Note: the PDK is modified. The flow below ran on ASAP7 with modified .lib files, in which the cells' delays, pin capacitances and power were randomly rescaled. The results are therefore not those of the original ASAP7. The other PDK files (.lef, .gds, wire RC) are unchanged.

$ cat src/rtl/serial_pattern_tx.sv
`default_nettype none
// ============================================================================
//  Module      : serial_pattern_tx
//  Description : Serial bit-stream transmitter for sequence-detector benches.
//                Accepts a parallel word over valid/ready and sends it on `w`
//                framed as: zero preamble, data MSB-first, zero gap.
//                Optional even-parity bit between data and gap when the macro
//                SERIAL_PATTERN_TX_PARITY_EN is defined.
//  Revision    : 1.0 - initial release
// ============================================================================
module serial_pattern_tx #(
  parameter int DATA_W  = 8,
  parameter int PRE_LEN = 2,
  parameter int GAP_LEN = 1
) (
  input  logic              clk,
  input  logic              reset_n,
  input  logic [DATA_W-1:0] data_in,
  input  logic              data_valid,
  output logic              data_ready,
  output logic              w,
  output logic              busy,
  output logic              done
);

  localparam int c_MAX_LEN = (PRE_LEN > DATA_W) ?
                             ((PRE_LEN > GAP_LEN) ? PRE_LEN : GAP_LEN) :
                             ((DATA_W  > GAP_LEN) ? DATA_W  : GAP_LEN);
  localparam int c_CNT_W = $clog2(c_MAX_LEN) + 1;

  localparam logic [c_CNT_W-1:0] c_ONE     = c_CNT_W'(1);
  localparam logic [c_CNT_W-1:0] c_PRE_LD  = c_CNT_W'(PRE_LEN);
  localparam logic [c_CNT_W-1:0] c_DATA_LD = c_CNT_W'(DATA_W);
  localparam logic [c_CNT_W-1:0] c_GAP_LD  = c_CNT_W'(GAP_LEN);

  // One flop per state; the parity state only exists when the feature is on.
`ifdef SERIAL_PATTERN_TX_PARITY_EN
  typedef enum logic [4:0] {
    IDLE = 5'b00001,
    PRE  = 5'b00010,
    DATA = 5'b00100,
    PAR  = 5'b01000,
    GAP  = 5'b10000
  } state_t;
`else
  typedef enum logic [3:0] {
    IDLE = 4'b0001,
    PRE  = 4'b0010,
    DATA = 4'b0100,
    GAP  = 4'b1000
  } state_t;
`endif

  state_t              r_state;
  state_t              w_state_nxt;
  logic [c_CNT_W-1:0]  r_cnt;
  logic [c_CNT_W-1:0]  w_cnt_nxt;
  logic                w_accept;
  logic [DATA_W-1:0]   r_shift;
  logic                r_w;
  logic                r_busy;
  logic                r_done;
  logic                r_ready;
`ifdef SERIAL_PATTERN_TX_PARITY_EN
  logic                r_par;
`endif

  // State and phase counter registers.
  always_ff @(posedge clk) begin
    if (!reset_n) begin
      r_state <= IDLE;
      r_cnt   <= '0;
    end else begin
      r_state <= w_state_nxt;
      r_cnt   <= w_cnt_nxt;
    end
  end

  // Next-state and counter logic; a phase ends when its counter is at 1
  // (or 0, so a corrupted count never wraps).
  always_comb begin
    w_state_nxt = r_state;
    w_cnt_nxt   = r_cnt;
    w_accept    = 1'b0;
    case (r_state)
      IDLE: begin
        w_cnt_nxt = '0;
        if (data_valid) begin
          w_accept    = 1'b1;
          w_state_nxt = PRE;
          w_cnt_nxt   = c_PRE_LD;
        end
      end
      PRE: begin
        if (r_cnt <= c_ONE) begin
          w_state_nxt = DATA;
          w_cnt_nxt   = c_DATA_LD;
        end else begin
          w_cnt_nxt = r_cnt - c_ONE;
        end
      end
      DATA: begin
        if (r_cnt <= c_ONE) begin
`ifdef SERIAL_PATTERN_TX_PARITY_EN
          w_state_nxt = PAR;
          w_cnt_nxt   = c_ONE;
`else
          w_state_nxt = GAP;
          w_cnt_nxt   = c_GAP_LD;
`endif
        end else begin
          w_cnt_nxt = r_cnt - c_ONE;
        end
      end
`ifdef SERIAL_PATTERN_TX_PARITY_EN
      PAR: begin
        w_state_nxt = GAP;
        w_cnt_nxt   = c_GAP_LD;
      end
`endif
      GAP: begin
        if (r_cnt <= c_ONE) begin
          w_state_nxt = IDLE;
          w_cnt_nxt   = '0;
        end else begin
          w_cnt_nxt = r_cnt - c_ONE;
        end
      end
      default: begin
        w_state_nxt = IDLE;
        w_cnt_nxt   = '0;
      end
    endcase
  end

  // Datapath and registered outputs, all derived from the upcoming state so
  // they line up with the state register.
  always_ff @(posedge clk) begin
    if (!reset_n) begin
      r_shift <= '0;
      r_w     <= 1'b0;
      r_busy  <= 1'b0;
      r_done  <= 1'b0;
      r_ready <= 1'b1;
`ifdef SERIAL_PATTERN_TX_PARITY_EN
      r_par   <= 1'b0;
`endif
    end else begin
      if (w_accept) begin
        r_shift <= data_in;
      end else if (w_state_nxt == DATA) begin
        r_shift <= {r_shift[DATA_W-2:0], 1'b0};
      end
`ifdef SERIAL_PATTERN_TX_PARITY_EN
      if (w_accept) begin
        r_par <= ^data_in;
      end
      if (w_state_nxt == DATA) begin
        r_w <= r_shift[DATA_W-1];
      end else if (w_state_nxt == PAR) begin
        r_w <= r_par;
      end else begin
        r_w <= 1'b0;
      end
`else
      r_w     <= (w_state_nxt == DATA) ? r_shift[DATA_W-1] : 1'b0;
`endif
      r_busy  <= (w_state_nxt != IDLE);
      r_ready <= (w_state_nxt == IDLE);
      r_done  <= (w_state_nxt == GAP) && (r_state != GAP);
    end
  end

  assign w          = r_w;
  assign busy       = r_busy;
  assign done       = r_done;
  assign data_ready = r_ready;

endmodule
`default_nettype wire
$ cat config.mk
export PLATFORM = asap7
export DESIGN_NAME = serial_pattern_tx
export DESIGN_NICKNAME = d
export VERILOG_FILES = /design/src/rtl/serial_pattern_tx.sv
export SDC_FILE = /design/constraint.sdc
export NUM_CORES = 1
export LEC_CHECK = 0
export BUFFER_PORTS_ARGS = -buffer_cell BUFx2_ASAP7_75t_R
export CAP_MARGIN = 25
export CORE_ASPECT_RATIO = 2
export CORE_UTILIZATION = 45
export CORNER = TC
export DETAILED_ROUTE_END_ITERATION = 10
export GPL_TIMING_DRIVEN = 1
export PLACE_DENSITY_LB_ADDON = 0.08
export SETUP_SLACK_MARGIN = 10.0
export SYNTH_ARGS = -nofsm -noshare
export SYNTH_HDL_FRONTEND = slang
export SYNTH_SLANG_ARGS = --single-unit
export TC_NLDM_LIB_FILES = /design/modified/asap7sc7p5t_AO_RVT_TT_nldm_211120.lib /design/modified/asap7sc7p5t_INVBUF_RVT_TT_nldm_220122.lib /design/modified/asap7sc7p5t_OA_RVT_TT_nldm_211120.lib /design/modified/asap7sc7p5t_SIMPLE_RVT_TT_nldm_211120.lib /design/modified/asap7sc7p5t_SEQ_RVT_TT_nldm_220123.lib
export TNS_END_PERCENT = 100
$ cat constraint.sdc
# times in ps, capacitances in fF
create_clock -name clk -period 370 [get_ports clk]
set_input_delay 55.5 -clock clk [delete_from_list [all_inputs] [get_ports clk]]
set_output_delay 55.5 -clock clk [all_outputs]
set_load 0.5 [all_outputs]
$ cat asap7_excerpts/config.mk
# Some lines of asap7/config.mk
# A value set with ?= is a default, which the design's own settings replace.
export DONT_USE_CELLS          = *x1p*_ASAP7* *xp*_ASAP7*
export DONT_USE_CELLS          += SDF* ICG*
export MIN_ROUTING_LAYER       ?= M2
export MIN_CLK_ROUTING_LAYER   ?= M4
export MAX_ROUTING_LAYER       ?= M7
$ cat asap7_excerpts/tech.lef
# Some lines of asap7/lef/asap7_tech_1x_201209.lef
LAYER M1
  TYPE ROUTING ;
  DIRECTION VERTICAL ;
  PITCH 0.036 ;
  WIDTH 0.018 ;
END M1
LAYER M2
  TYPE ROUTING ;
  DIRECTION HORIZONTAL ;
  WIDTH 0.018 ;
  PITCH 0.045 0.036 ;
END M2
LAYER M3
  TYPE ROUTING ;
  DIRECTION VERTICAL ;
  PITCH 0.036 ;
  WIDTH 0.018 ;
END M3
LAYER M4
  TYPE ROUTING ;
  DIRECTION HORIZONTAL ;
  PITCH 0.048 ;
  WIDTH 0.024 ;
END M4
LAYER M5
  TYPE ROUTING ;
  DIRECTION VERTICAL ;
  PITCH 0.048 ;
  WIDTH 0.024 ;
END M5
LAYER M6
  TYPE ROUTING ;
  DIRECTION HORIZONTAL ;
  PITCH 0.064 ;
  WIDTH 0.032 ;
END M6
LAYER M7
  TYPE ROUTING ;
  DIRECTION VERTICAL ;
  PITCH 0.064 ;
  WIDTH 0.032 ;
  TYPE ROUTING ;
  DIRECTION VERTICAL ;
END M7
# Some lines of asap7/lef/asap7sc7p5t_28_R_1x_220121a.lef
SITE asap7sc7p5t
  CLASS CORE ;
  SIZE 0.054 BY 0.270 ;
END asap7sc7p5t
$ cat asap7_excerpts/setRC.tcl
# Some lines of asap7/setRC.tcl
# kohm/um and fF/um, for estimates until the routed wires are extracted.
set_layer_rc -layer M2 -resistance 4.62311E-02 -capacitance 1.84542E-01
set_layer_rc -layer M3 -resistance 3.63251E-02 -capacitance 1.53955E-01
set_layer_rc -layer M4 -resistance 2.03083E-02 -capacitance 1.89434E-01
set_layer_rc -layer M5 -resistance 1.93005E-02 -capacitance 1.71593E-01
set_layer_rc -layer M6 -resistance 1.18619E-02 -capacitance 1.76146E-01
set_layer_rc -layer M7 -resistance 1.25311E-02 -capacitance 1.47030E-01
set_wire_rc -signal -resistance 3.23151E-02 -capacitance 1.73323E-01
set_wire_rc -clock -resistance 5.13971E-02 -capacitance 1.44549E-01
$ cat asap7_excerpts/modified/cells.lib
/* modified .lib: these are not the original PDK's values */
/* An excerpt, not the whole library; the values are the modified ones that the flow read. Cells:
   for some kinds of gate, the type with the most instances after synthesis (run 1). Some cells of
   the worst setup path after layout (run 1) are included. Some of that path's arcs have their delay
   table, with only the index points near the path's slews and loads. Of an arc's conditions, only
   those that set its delay on the path are kept. Further tables are examples, with their first few
   index points only. All files have the units and conditions of the first. Other cells, attributes
   and tables are omitted. */
/* /design/modified/asap7sc7p5t_AO_RVT_TT_nldm_211120.lib (modified) */
library (asap7sc7p5t_AO_RVT_TT_nldm_211120) {
  delay_model : table_lookup;
  capacitive_load_unit (1,ff);
  leakage_power_unit : "1pW";
  time_unit : "1ps";
  voltage_unit : "1V";
  nom_voltage : 0.7;
  lu_table_template (delay_template_7x7_x1) {
    variable_1 : input_net_transition;
    variable_2 : total_output_net_capacitance;
  }
  power_lut_template (power_template_7x7_x1) {
    variable_1 : input_transition_time;
    variable_2 : total_output_net_capacitance;
  }
  cell (AO221x2_ASAP7_75t_R) {
    area : 0.16038;
    leakage_power () {
      value : 198.449;
    }
    pin (Y) {
      direction : output;
      function : "(A1 * A2) + (B1 * B2) + (C)";
      timing () {
        related_pin : "C";
        timing_sense : positive_unate;
        timing_type : combinational;
        when : "(A1 * !A2 * B1 * !B2)";
        cell_fall (delay_template_7x7_x1) {
          index_1 ("5, 10");
          index_2 ("1.44, 2.88, 5.76");
          values ( \
            "48.1286, 53.7235, 62.615", \
            "49.8268, 55.4227, 64.2791" \
          );
        }
      }
      internal_power () {
        related_pin : "C";
        when : "(!A1 * !A2 * !B1 * !B2)";
        rise_power (power_template_7x7_x1) {
          index_1 ("5, 10");
          index_2 ("1.44, 2.88, 5.76");
          values ( \
            "0.119137, 0.124477, 0.130174", \
            "0.117705, 0.122764, 0.128619" \
          );
        }
      }
    }
    pin (A1) {
      direction : input;
      capacitance : 0.490204;
    }
    pin (A2) {
      direction : input;
      capacitance : 0.454619;
    }
    pin (B1) {
      direction : input;
      capacitance : 0.538261;
    }
    pin (B2) {
      direction : input;
      capacitance : 0.504105;
    }
    pin (C) {
      direction : input;
      capacitance : 0.500534;
    }
  }
}
/* /design/modified/asap7sc7p5t_INVBUF_RVT_TT_nldm_220122.lib (modified) */
library (asap7sc7p5t_INVBUF_RVT_TT_nldm_211120) {
  lu_table_template (delay_template_7x7_x1) {
    variable_1 : input_net_transition;
    variable_2 : total_output_net_capacitance;
  }
  cell (BUFx6f_ASAP7_75t_R) {
    area : 0.1458;
    leakage_power () {
      value : 781.71;
    }
    pin (Y) {
      direction : output;
      function : "A";
      timing () {
        related_pin : "A";
        timing_sense : positive_unate;
        timing_type : combinational;
        cell_rise (delay_template_7x7_x1) {
          index_1 ("5, 10, 20");
          index_2 ("2.88, 5.76, 11.52");
          values ( \
            "13.9545, 16.2549, 20.2948", \
            "15.5989, 17.8946, 21.9402", \
            "18.7392, 21.0256, 25.0544" \
          );
        }
      }
    }
    pin (A) {
      direction : input;
      capacitance : 1.25098;
    }
  }
  cell (INVx1_ASAP7_75t_R) {
    area : 0.04374;
    leakage_power () {
      value : 71.1107;
    }
    pin (Y) {
      direction : output;
      function : "!A";
      timing () {
        related_pin : "A";
        timing_sense : negative_unate;
        timing_type : combinational;
        cell_fall (delay_template_7x7_x1) {
          index_1 ("20, 40, 80");
          index_2 ("2.88, 5.76, 11.52");
          values ( \
            "19.1378, 28.8049, 48.255", \
            "25.5665, 36.451, 55.8012", \
            "34.5245, 49.0282, 70.7576" \
          );
        }
      }
    }
    pin (A) {
      direction : input;
      capacitance : 0.526939;
    }
  }
}
/* /design/modified/asap7sc7p5t_OA_RVT_TT_nldm_211120.lib (modified) */
library (asap7sc7p5t_OA_RVT_TT_nldm_211120) {
  lu_table_template (delay_template_7x7_x1) {
    variable_1 : input_net_transition;
    variable_2 : total_output_net_capacitance;
  }
  cell (OA21x2_ASAP7_75t_R) {
    area : 0.10206;
    leakage_power () {
      value : 238.281;
    }
    pin (Y) {
      direction : output;
      function : "(A1 * B) + (A2 * B)";
      timing () {
        related_pin : "A1";
        timing_sense : positive_unate;
        timing_type : combinational;
        cell_rise (delay_template_7x7_x1) {
          index_1 ("5, 10, 20");
          index_2 ("1.44, 2.88");
          values ( \
            "19.7728, 23.2299", \
            "21.1985, 24.6533", \
            "24.3016, 27.704" \
          );
        }
      }
    }
    pin (A1) {
      direction : input;
      capacitance : 0.488122;
    }
    pin (A2) {
      direction : input;
      capacitance : 0.514704;
    }
    pin (B) {
      direction : input;
      capacitance : 0.503936;
    }
  }
}
/* /design/modified/asap7sc7p5t_SIMPLE_RVT_TT_nldm_211120.lib (modified) */
library (asap7sc7p5t_SIMPLE_RVT_TT_nldm_211120) {
  lu_table_template (delay_template_7x7_x1) {
    variable_1 : input_net_transition;
    variable_2 : total_output_net_capacitance;
  }
  power_lut_template (power_template_7x7_x1) {
    variable_1 : input_transition_time;
    variable_2 : total_output_net_capacitance;
  }
  cell (AND2x2_ASAP7_75t_R) {
    area : 0.08748;
    leakage_power () {
      value : 239.658;
    }
    pin (Y) {
      direction : output;
      function : "(A * B)";
      internal_power () {
        related_pin : "B";
        rise_power (power_template_7x7_x1) {
          index_1 ("5, 10");
          index_2 ("1.44, 2.88");
          values ( \
            "0.145331, 0.15191", \
            "0.142523, 0.149031" \
          );
        }
      }
    }
    pin (A) {
      direction : input;
      capacitance : 0.550992;
    }
    pin (B) {
      direction : input;
      capacitance : 0.600007;
    }
  }
  cell (AND5x1_ASAP7_75t_R) {
    area : 0.11664;
    pin (Y) {
      direction : output;
      function : "(A * B * C * D * E)";
      timing () {
        related_pin : "C";
        timing_sense : positive_unate;
        timing_type : combinational;
        cell_fall (delay_template_7x7_x1) {
          index_1 ("40, 80, 160");
          index_2 ("5.76, 11.52");
          values ( \
            "37.2694, 51.3724", \
            "44.9308, 58.9898", \
            "55.29, 69.5734" \
          );
        }
      }
    }
    pin (A) {
      direction : input;
      capacitance : 0.587618;
    }
    pin (B) {
      direction : input;
      capacitance : 0.533135;
    }
    pin (C) {
      direction : input;
      capacitance : 0.532077;
    }
    pin (D) {
      direction : input;
      capacitance : 0.533717;
    }
    pin (E) {
      direction : input;
      capacitance : 0.575727;
    }
  }
  cell (NAND2x1_ASAP7_75t_R) {
    area : 0.08748;
    leakage_power () {
      value : 107.658;
    }
    pin (Y) {
      direction : output;
      function : "(!A) + (!B)";
      timing () {
        related_pin : "A";
        timing_sense : negative_unate;
        timing_type : combinational;
        cell_rise (delay_template_7x7_x1) {
          index_1 ("5, 10, 20");
          index_2 ("0.72, 1.44");
          values ( \
            "14.5279, 18.6778", \
            "16.9295, 21.2156", \
            "22.051, 26.2563" \
          );
        }
      }
    }
    pin (A) {
      direction : input;
      capacitance : 1.23773;
    }
    pin (B) {
      direction : input;
      capacitance : 1.23791;
    }
  }
  cell (NOR2x1_ASAP7_75t_R) {
    area : 0.08748;
    leakage_power () {
      value : 142.789;
    }
    pin (Y) {
      direction : output;
      function : "(!A * !B)";
      timing () {
        related_pin : "A";
        timing_sense : negative_unate;
        timing_type : combinational;
        cell_rise (delay_template_7x7_x1) {
          index_1 ("5, 10, 20");
          index_2 ("0.72, 1.44");
          values ( \
            "10.8255, 14.098", \
            "12.5793, 15.8777", \
            "15.3639, 19.0341" \
          );
        }
      }
    }
    pin (A) {
      direction : input;
      capacitance : 1.12152;
    }
    pin (B) {
      direction : input;
      capacitance : 1.13924;
    }
  }
  cell (OR4x1_ASAP7_75t_R) {
    area : 0.10206;
    leakage_power () {
      value : 95.9331;
    }
    pin (Y) {
      direction : output;
      function : "(A) + (B) + (C) + (D)";
      timing () {
        related_pin : "B";
        timing_sense : positive_unate;
        timing_type : combinational;
        cell_fall (delay_template_7x7_x1) {
          index_1 ("20, 40");
          index_2 ("5.76, 11.52");
          values ( \
            "70.5002, 93.953", \
            "76.0398, 99.4401" \
          );
        }
      }
    }
    pin (A) {
      direction : input;
      capacitance : 0.602137;
    }
    pin (B) {
      direction : input;
      capacitance : 0.557374;
    }
    pin (C) {
      direction : input;
      capacitance : 0.553255;
    }
    pin (D) {
      direction : input;
      capacitance : 0.572904;
    }
  }
  cell (XNOR2x2_ASAP7_75t_R) {
    area : 0.16038;
    leakage_power () {
      value : 376.094;
    }
    pin (Y) {
      direction : output;
      function : "(A * B) + (!A * !B)";
      timing () {
        related_pin : "A";
        timing_sense : positive_unate;
        timing_type : combinational;
        when : "B";
        cell_rise (delay_template_7x7_x1) {
          index_1 ("5, 10, 20");
          index_2 ("1.44, 2.88, 5.76");
          values ( \
            "22.3441, 26.115, 32.5908", \
            "23.5222, 27.2926, 33.7697", \
            "25.8161, 29.574, 36.027" \
          );
        }
      }
    }
    pin (A) {
      direction : input;
      capacitance : 1.11855;
    }
    pin (B) {
      direction : input;
      capacitance : 1.0814;
    }
  }
}
/* /design/modified/asap7sc7p5t_SEQ_RVT_TT_nldm_220123.lib (modified) */
library (asap7sc7p5t_SEQ_RVT_TT_nldm_220123) {
  lu_table_template (delay_template_7x7) {
    variable_1 : input_net_transition;
    variable_2 : total_output_net_capacitance;
  }
  power_lut_template (passive_power_template_7x1) {
    variable_1 : input_transition_time;
  }
  cell (DFFHQNx1_ASAP7_75t_R) {
    area : 0.2916;
    leakage_power () {
      value : 282.577;
    }
    pin (QN) {
      direction : output;
      function : "IQN";
      timing () {
        related_pin : "CLK";
        timing_sense : non_unate;
        timing_type : rising_edge;
        cell_rise (delay_template_7x7) {
          index_1 ("20, 40");
          index_2 ("5.76, 11.52");
          values ( \
            "76.4336, 99.5954", \
            "81.7299, 104.905" \
          );
        }
      }
    }
    pin (CLK) {
      direction : input;
      capacitance : 0.583925;
      internal_power () {
        when : "(!D * !QN)";
        fall_power (passive_power_template_7x1) {
          index_1 ("5, 10, 20");
          values ( \
            "0.384471, 0.382171, 0.378219" \
          );
        }
      }
    }
    pin (D) {
      direction : input;
      capacitance : 0.687351;
    }
    ff (IQN,IQNN) {
      clocked_on : "CLK";
      next_state : "!D";
    }
  }
}
(results with the modified .lib)
The excerpt's cells in the synthesized netlist (run 1).
Cells by type: DFFHQNx1 (count 19, area of all instances 5.540 sq um); AND2x2 (count 16, area of all instances 1.400 sq um); INVx1 (count 16, area of all instances 0.700 sq um); AND5x1 (count 9, area of all instances 1.050 sq um); AO221x2 (count 6, area of all instances 0.962 sq um); BUFx6f (count 5, area of all instances 0.729 sq um); OA21x2 (count 5, area of all instances 0.510 sq um); NAND2x1 (count 4, area of all instances 0.350 sq um); OR4x1 (count 3, area of all instances 0.306 sq um); XNOR2x2 (count 1, area of all instances 0.160 sq um); NOR2x1 (count 1, area of all instances 0.087 sq um); types not in the excerpt (13) (count 36, area of all instances 3.703 sq um); all cells (count 121, area of all instances 15.499 sq um).

Cell delays on the worst setup path of the routed design (run 1). Loads are pin plus wire capacitance. Wire resistance can move a delay away from a plain table lookup.

Path kind: reg2reg. Launch clock arrival: 45.3 ps.

Arcs: DFFHQNx1 (pins CLK to QN, edges rise to rise, wire delay to the input 0.0 ps, input slew 36.2 ps, output load 7.69 fF, cell delay 87.9 ps, arrival at the output 133.1 ps); INVx1 (pins A to Y, edges rise to fall, wire delay to the input 1.5 ps, input slew 78.3 ps, output load 2.96 fF, cell delay 34.4 ps, arrival at the output 169.0 ps); OR4x1 (pins B to Y, edges fall to fall, wire delay to the input 0.2 ps, input slew 39.6 ps, output load 9.24 fF, cell delay 89.5 ps, arrival at the output 258.7 ps); AND5x1 (pins C to Y, edges fall to fall, wire delay to the input 0.7 ps, input slew 88.4 ps, output load 0.73 fF, cell delay 33.7 ps, arrival at the output 293.1 ps); AO221x2 (pins C to Y, edges fall to fall, wire delay to the input 0.1 ps, input slew 7.6 ps, output load 0.97 fF, cell delay 47.2 ps, arrival at the output 340.4 ps).

Arrival time: 340.5 ps. Required time: 413.2 ps. Slack: 72.8 ps.

(results with the modified .lib)
==> flow_summary.yaml, run 1 <==
drt:
  wl_per_cell_um: 1.372
  route.m4.wl_um: 16
  highest_layer: "M5"
  drc: 0
  drtPass1Iterations: 4
  viasPerCell: 5.696
  ant_nets: 0
  drt-m2-wl_um: 84
  drtIter0Drc: 18
  wl_m3_um: 152
  num_vias: 1088
  routed_wl_um: 262
clock_tree:
  postCtsSetupBuffers: 0
  cts_root_buffer: "BUFx2"
  cts_sinks: 19
  path_clk_slew_ps: 36
  cts_buffers: 3
  clockBufferDepth: 2
  insertion_delay_ps: 46
  cts_tree: "built"
  cts_resized: 0
  cts_hold_buffers: 0
  cts_htree_levels: 1
timing:
  fin_skew_ps: 4.227
  final.setup.tns_ps: 0
  rsz0062_at_grt: "no"
  relSlewSlack: 0.6655
  setup_viol: 0
  slew_violations: 0
  hold_violations: 0
  timing.fmax_mhz: 3364
  worst_pin_slew_ps: 107.0
  period_needed_ps: 297.2
  period_share: 0.8033
yosys:
  synth_area_um2: 15.50
  postSynth.asyncResetShare: 0
  synth.avg_cell_area_um2: 0.1281
  yosys_most_used_dff: "DFFHQNx1"
  synth_nets: 132
  yosysWarnings: 1
  yosysUniqueCellTypes: 24
  syn_inst: 121
  ys_seq_elements: 19
  synth_seq_area_share: 0.3575
critical_path:
  critPathKind: "reg -> reg"
  cp_max_fo: 13
  r2r_cells: 4
  r2r_slack_ps: 73
  cp_num_buf_inv: 1
  cp_slowest_cell: "OR4x1"
  crit_required_ps: 413
  worstSetupPathDepth: 4
  cpPeakStageDelay_ps: 90
  crit_path_end_kind: "flop"
  cpLargestDelayFamily: "simple AND/OR/NAND/NOR gates"
  crit_path_start_kind: "flop"
  crit_path_cell_trace: "INVx1 -> OR4x1 -> AND5x1 -> AO221x2"
  timing.rr.end: "r_shift[5]$_SDFFE_PN0P_"
  regToRegStartpoint: "r_state[3]$_SDFF_PN0_"
  crit_arrival_ps: 340
power:
  p_clk_frac: 0.317
  irDropWorstVdd_v: 0.001515
  p_sw_frac: 0.3609
  power_frac_comb: 0.243
  power_frac_seq: 0.441
  powerDensity_nw_per_um2: 6055
  p_leak_nw: 20.95
  p_sw_mw: 0.03859
  p_int_mw: 0.06831
floorplanning:
  core_um2: 33.24
  die_x_um: 6.149
  initial_utilization: 0.4662
  io_pins: 15
  rows: 30
  die_h_um: 10.30
  die_area_um2: 63.32
finish:
  final_cell_mix: "19 x DFFHQNx1, 17 x BUFx2, 16 x INVx1, 16 x AND2x2, 13 x AND3x1"
  drive_gt1_frac: 0.4122
  seq_area_um2: 5.540
  fin_cells: 191
  multiInputGateArea_um2: 8.063
  insertedDiodeCount: 0
  layout_commonest_cell: "DFFHQNx1"
  fin_nets: 143
  fillers: 197
  syn_to_final_growth_pct: 13.92
hold_path:
  worstHoldStart: "data_in[0]"
  hold_path_class: "in -> reg"
  hold_depth: 3
  worstHoldEndpoint: "r_shift[0]$_SDFFE_PN0P_"
placement:
  dp.cells: 187
  dp.final_hpwl_um: 201.7
  port_buffers: 14
  gp_congestion: 0.5160
global_route:
  grt_pass1_vias: 1050
  track_usage: 0.05539
  grt_max_degree: 29
  grt_overflow: 0
  grt_pass1_wl_um: 444
outcome:
  status: "finished clean"
job:
  maxCapViolations: 0
[worst min-delay path, stage by stage]
cell and delay, ps:
BUFx2 14, AND2x2 14, OA21x2 21
[layout make-up]
class / count / area share
clock buffers: 4 / 0.01817
inverters: 16 / 0.03964
multi-input cells: 75 / 0.4566
flip-flops and latches: 19 / 0.3138
well taps: 60 / 0.09909
repair buffers: 17 / 0.07267
[Yosys cell counts, types with 2 or more instances]
cell type / n / area [um2]
DFFHQNx1: 19 / 5.540
OA211x2: 2 / 0.2333
AND3x1: 13 / 1.137
OR4x1: 3 / 0.3062
OR3x1: 2 / 0.1750
BUFx6f: 5 / 0.7290
OA21x2: 5 / 0.5103
NAND2x1: 4 / 0.3499
AND4x1: 3 / 0.3062
AND5x1: 9 / 1.050
BUFx3: 2 / 0.1750
AO221x2: 6 / 0.9623
INVx1: 16 / 0.6998
BUFx2: 4 / 0.2916
AO21x1: 4 / 0.3499
AND2x2: 16 / 1.400
[per-layer routing]
layer  track usage  vias to the layer above
M6               0                        0
M2         0.09930                      582
M7               0                        -
M5         0.02382                        0
M3          0.1230                       50
M4         0.01899                       10
M1               -                      446
[power by group through the flow]
| stage | clock, mW | sequential (mW) | combinational (mW) |
|---|---|---|---|
| 2_1_floorplan | 0 | 0.0477 | 0.0246 |
| 3_3_place_gp | 0 | 0.0490 | 0.0257 |
| 3_5_place_dp | 0 | 0.0490 | 0.0258 |
| 4_1_cts | 0.0343 | 0.0472 | 0.0259 |
| 5_1_grt | 0.0359 | 0.0474 | 0.0274 |
| 6_report | 0.0339 | 0.0471 | 0.0259 |
[worst max path at each step]
stage               slack (ps)                       to                   from
floorplan                   94  r_shift[2]$_SDFFE_PN0P_    r_cnt[1]$_SDFF_PN0_
global placement            79  r_shift[5]$_SDFFE_PN0P_    r_cnt[1]$_SDFF_PN0_
detailed placement          75  r_shift[5]$_SDFFE_PN0P_    r_cnt[1]$_SDFF_PN0_
CTS                         74  r_shift[2]$_SDFFE_PN0P_    r_cnt[1]$_SDFF_PN0_
global route                64  r_shift[5]$_SDFFE_PN0P_    r_cnt[2]$_SDFF_PN0_
finish                      73  r_shift[5]$_SDFFE_PN0P_  r_state[3]$_SDFF_PN0_
[state kept, by name, summed over array words and instances (netlist names)]
signal and cells:
r_cnt 4, busy 1, r_state 4, r_shift 8, done 1, w 1
[metrics by stage]
| step | worst slack [ps] | power, mW | instance area [um2] | hold slack [ps] | util |
|---|---|---|---|---|---|
| after floorplan | 94.11 | 0.07236 | 15.50 | 53.14 | - |
| after global placement | 78.60 | 0.07463 | 17.34 | 55.84 | 0.5215 |
| after detailed placement | 75.01 | 0.07482 | 17.34 | 54.88 | 0.5215 |
| after CTS | 73.77 | 0.1074 | 17.66 | 38.61 | 0.5311 |
| after global routing | 63.89 | 0.1107 | 17.66 | 36.97 | 0.5311 |
| final | 72.77 | 0.1069 | 17.66 | 38.69 | 0.5311 |
[logic make-up (layout without fill, tap and decap cells)]
logic type | after synthesis | after routing | share of synthesized area
XOR/XNOR | 2 | 2 | 0.02070
AO/OA/AOI/OAI | 20 | 20 | 0.1609
buffers and inverters | 27 | 37 | 0.1223
flip-flops | 19 | 19 | 0.3575
AND/OR/NAND/NOR | 53 | 53 | 0.3387
No activity file was read; power rests on OpenSTA's default activity.
==> inputs of run 2 (changes only) <==
==> constraint.sdc (replaced) <==
# times in ps, capacitances in fF
create_clock -name clk -period 255 [get_ports clk]
set_input_delay 38.25 -clock clk [delete_from_list [all_inputs] [get_ports clk]]
set_output_delay 38.25 -clock clk [all_outputs]
set_load 0.5 [all_outputs]
(results with the modified .lib)
==> run 2 against run 1 <==
Compared with the run above:
- sequential cell count unchanged
- critical path depth unchanged
- worst hold slack got worse by 18 ps
- clock-buffer cell count stayed put
- the flow now finishes with violations (setup timing)
- clock power up 47%
- critical path type unchanged
- final cell count rose by 5.8%
- maximum frequency is 13% higher
==> flow_summary.yaml, run 2 (synthesized netlist as in run 1, its figures left out) <==
placement:
  dp.final_hpwl_um: 216.7
  port_buffers: 14
  gp_congestion: 0.5100
  dp.cells: 197
global_route:
  grt_overflow: 0
  grt_pass1_wl_um: 467
  track_usage: 0.05915
  grt_pass1_vias: 1093
  grt_max_degree: 29
clock_tree:
  cts_buffers: 3
  cts_hold_buffers: 0
  cts_htree_levels: 1
  clockBufferDepth: 2
  cts_tree: "built"
  cts_sinks: 19
  path_clk_slew_ps: 37
  insertion_delay_ps: 47
  cts_root_buffer: "BUFx2"
  cts_resized: 0
outcome:
  violations: "setup timing"
  status: "complete, but fails checks"
critical_path:
  crit_path_end_kind: "flop"
  cpLargestDelayFamily: "simple AND/OR/NAND/NOR gates"
  critPathKind: "reg -> reg"
  crit_path_cell_trace: "AND3x2 -> OR4x1 -> NAND2x2 -> AO221x2"
  cp_max_fo: 8
  cpPeakStageDelay_ps: 78
  cp_num_buf_inv: 0
  crit_required_ps: 288
  crit_path_start_kind: "flop"
  crit_arrival_ps: 296
  cp_slowest_cell: "DFFHQNx2"
finish:
  fin_cells: 202
  fin_nets: 154
  final_cell_mix: "17 x DFFHQNx1, 17 x BUFx2, 16 x INVx1, 16 x AND2x2, 12 x AND3x1"
  insertedDiodeCount: 0
  largest_reg_flops: 8
  regMostFlops: "r_shift"
  fillers: 189
  top_regs: "r_shift: 8 flops, r_cnt: 4 flops, r_state: 4 flops"
  multiInputGateArea_um2: 8.077
  syn_to_final_growth_pct: 21.54
  seq_area_um2: 5.570
  drive_gt1_frac: 0.4789
timing:
  hold_violations: 0
  slew_violations: 0
  rsz0062_at_grt: "yes"
  period_needed_ps: 262.7
  fin_skew_ps: 4.549
  setup_viol: 7
  worst_pin_slew_ps: 90.06
  relSlewSlack: 0.7186
  period_share: 1.030
  timing.fmax_mhz: 3806
  setup_slack_ps: -7.711
floorplanning:
  die_area_um2: 63.32
  rows: 30
  io_pins: 15
  die_x_um: 6.149
  initial_utilization: 0.4662
  core_um2: 33.24
  die_h_um: 10.30
drt:
  drtPass1Iterations: 2
  drc: 0
  ant_nets: 0
  num_vias: 1112
  viasPerCell: 5.505
  wl_per_cell_um: 1.376
  drtIter0Drc: 17
  routed_wl_um: 278
hold_path:
  hold_path_class: "in -> reg"
job:
  maxCapViolations: 0
power:
  irDropWorstVdd_v: 0.002422
  powerDensity_nw_per_um2: 8561
  p_leak_nw: 25.82
  finalPower_mw: 0.1613
-- run 2: changes by cell type in the layout (fill, tap and decap cells not counted) --
cell      before  now
AND3x2         0    1
BUFx6f         0    3
DFFHQNx2       0    2
BUFx3          3   11
AND3x1        13   12
DFFHQNx1      19   17
-- run 2: worst min-delay path: cells and delay by family --
family          cells  cell delay [ps]
buf+inv             1               14
simple gates        1               14
compound gates      1               21
-- run 2: cell type report --
cell class,count,area share
clock buffer,4,0.01703
inverter,16,0.03715
multi-input combinational,75,0.4288
sequential,19,0.2957
tap,60,0.09288
timing repair buffer,28,0.1285
-- run 2: metal layers --
layer,vias to the layer above,global-route usage,wire (um)
M1,468,-,-
M2,588,0.1108,91
M3,45,0.1325,162
M4,11,0.01828,16
M5,0,0.02125,7
M6,0,0,0
M7,-,0,0
-- run 2: power by group --
group	internal, mW	switching, mW
Sequential	0.0642	0.00280
Clock	0.0182	0.0315
Combinational	0.0209	0.0236
-- run 2: worst paths after layout --
check	start	to	slack, ps	cells after the start
max	r_cnt[2]$_SDFF_PN0_	r_shift[6]$_SDFFE_PN0P_	-8	4
max reg2reg	r_cnt[2]$_SDFF_PN0_	r_shift[6]$_SDFFE_PN0P_	-8	4
min reg2reg	r_shift[7]$_SDFFE_PN0P_	w$_SDFF_PN0_	54	2
min	data_in[0]	r_shift[0]$_SDFFE_PN0P_	21	3
-- run 2: repair_timing --
item                                    in CTS  in global routing
pin swaps                                    3                  1
endpoints found under the setup margin       8                  8
endpoints found under the hold margin        0                  0
setup buffers                                1                  0
-- run 2: metrics by stage --
stage	setup TNS, ps	setup WS (ps)	hold WS (ps)	instance area [um2]	util
floorplan	-63.97	-10.66	53.14	15.54	-
global placement	-38.71	-5.850	56.08	18.43	0.5544
detailed placement	-62.81	-9.746	56.32	18.43	0.5544
CTS	-39.17	-7.460	20.56	18.84	0.5667
global route	-93.39	-15.51	19.55	18.84	0.5667
finish	-40.41	-7.711	21.11	18.84	0.5667
==> inputs of run 3 (changes only) <==
--- a/config.mk
+++ b/config.mk
@@ -12,7 +12,7 @@
 export CORNER = TC
 export DETAILED_ROUTE_END_ITERATION = 10
 export GPL_TIMING_DRIVEN = 1
-export PLACE_DENSITY_LB_ADDON = 0.08
+export PLACE_DENSITY = 0.72
 export SETUP_SLACK_MARGIN = 10.0
 export SYNTH_ARGS = -nofsm -noshare
 export SYNTH_HDL_FRONTEND = slang
(results with the modified .lib)
==> run 3 against run 2 <==
Compared with the run above:
- the flow still finishes with violations (setup timing)
- sequential power is 0.6% higher
- combinational power grew 2%
- highest routed layer unchanged
- critical path depth unchanged
- clock power decreased by 1%
- clock skew shrank 0.13 ps
- die area unchanged
==> flow_summary.yaml, run 3 (synthesized netlist as in run 1, its figures left out) <==
drt:
  viasPerCell: 5.391
  ant_nets: 0
  wl_m3_um: 167
  drt-m2-wl_um: 88
  wl_per_cell_um: 1.343
  num_vias: 1116
  routed_wl_um: 278
  drtIter0Drc: 25
  drc: 0
  route.m4.wl_um: 16
  drtPass1Iterations: 3
global_route:
  track_usage: 0.05724
  grt_max_degree: 20
  grt_pass1_wl_um: 455
  grt_pass1_vias: 1122
  grt_overflow: 0
finish:
  largest_reg_flops: 8
  fin_nets: 159
  drive_gt1_frac: 0.4966
  top_regs: "r_shift: 8 flops, r_cnt: 4 flops, r_state: 4 flops"
  final_cell_mix: "17 x DFFHQNx1, 17 x BUFx2, 17 x BUFx3"
  insertedDiodeCount: 0
  fin_area_um2: 19.22
  regMostFlops: "r_shift"
  syn_to_final_growth_pct: 23.98
critical_path:
  timing.rr.end: "r_shift[7]$_SDFFE_PN0P_"
  cp_num_buf_inv: 0
  r2r_cells: 4
  crit_path_start_kind: "flop"
  cpLargestDelayFamily: "simple AND/OR/NAND/NOR gates"
  cp_slowest_cell: "DFFHQNx2"
  cp_max_fo: 8
  r2r_slack_ps: -10
  worstSetupPathDepth: 4
  critPathKind: "reg -> reg"
  regToRegStartpoint: "r_cnt[2]$_SDFF_PN0_"
  cpPeakStageDelay_ps: 78
  crit_path_cell_trace: "AND3x2 -> OR4x1 -> NAND2x2 -> AO221x2"
  crit_arrival_ps: 297
  crit_required_ps: 287
  crit_path_end_kind: "flop"
floorplanning:
  die_area_um2: 63.32
  rows: 30
  die_x_um: 6.149
  die_h_um: 10.30
  initial_utilization: 0.4662
  core_um2: 33.24
  io_pins: 15
power:
  irDropWorstVdd_v: 0.002495
  finalPower_mw: 0.1620
  powerDensity_nw_per_um2: 8428
  p_leak_nw: 27.07
timing:
  setup_viol: 7
  relSlewSlack: 0.8021
  period_share: 1.038
  fin_skew_ps: 4.424
  rsz0062_at_grt: "yes"
  period_needed_ps: 264.7
  worst_pin_slew_ps: 63.32
  setup_slack_ps: -9.664
  slew_violations: 0
  timing.fmax_mhz: 3778
  hold_violations: 0
placement:
  place_area_um2: 18.72
  port_buffers: 14
  dp.final_hpwl_um: 225.3
  gp_congestion: 0.5041
clock_tree:
  cts_sinks: 19
  insertion_delay_ps: 46
  cts_tree: "built"
  cts_root_buffer: "BUFx2"
  cts_hold_buffers: 0
  cts_htree_levels: 1
  cts_resized: 0
  path_clk_slew_ps: 36
  clockBufferDepth: 2
  cts_buffers: 3
outcome:
  status: "complete, but fails checks"
  violations: "setup timing"
job:
  maxCapViolations: 0
hold_path:
  worstHoldEndpoint: "done$_SDFF_PN0_"
  hold_path_class: "in -> reg"
  hold_depth: 2
  worstHoldStart: "reset_n"
==> run 3: worst max-delay path by stage <==
stage / from / to
CTS: r_cnt[3]$_SDFF_PN0_ / r_shift[7]$_SDFFE_PN0P_
floorplan: r_cnt[2]$_SDFF_PN0_ / r_shift[2]$_SDFFE_PN0P_
global placement: r_cnt[3]$_SDFF_PN0_ / r_shift[5]$_SDFFE_PN0P_
finish: r_cnt[2]$_SDFF_PN0_ / r_shift[7]$_SDFFE_PN0P_
detailed placement: r_cnt[3]$_SDFF_PN0_ / r_shift[7]$_SDFFE_PN0P_
global route: r_cnt[3]$_SDFF_PN0_ / r_shift[7]$_SDFFE_PN0P_
==> run 3: through the flow <==
| step | instances | setup WS [ps] | util | hold WS, ps | setup TNS, ps |
|---|---|---|---|---|---|
| 3_5_place_dp | 201 | -9.299 | 0.5632 | 54.79 | -55.75 |
| 2_1_floorplan | 121 | -10.66 | - | 53.14 | -63.97 |
| 6_report | 207 | -9.664 | 0.5781 | 21.31 | -53.42 |
| 5_1_grt | 207 | -16.52 | 0.5781 | 18.90 | -102.5 |
| 4_1_cts | 206 | -8.483 | 0.5754 | 21.33 | -49.04 |
| 3_3_place_gp | 201 | -5.529 | 0.5632 | 56.26 | -36.01 |
==> run 3: power by group <==
| group | switching, mW | internal (mW) | leakage, nW |
|---|---|---|---|
| registers | 0.00311 | 0.0642 | 5.32 |
| clock network | 0.0308 | 0.0182 | 0.619 |
| logic | 0.0236 | 0.0220 | 21.1 |
==> run 3: per-layer routing <==
metal	GRT usage	vias to the layer above	part of all wire
M1	-	478	-
M2	0.09225	580	0.32
M3	0.1410	48	0.60
M4	0.01828	10	0.058
M5	0.01739	0	0.022
M6	0	0	0
M7	0	-	0
==> run 3: timing repair <==
item,4_1_cts,5_1_grt
setup buffers,1,1
endpoints found under the setup margin,8,8
pin swaps,3,3
==> run 3: area by class of cell <==
class,count,area (um2)
fillers,198,14.03
multi-input cells,75,8.077
flip-flops and latches,19,5.570
repair buffers,33,2.799
well taps,60,1.750
inverters,16,0.6998
clock buffers,4,0.3208
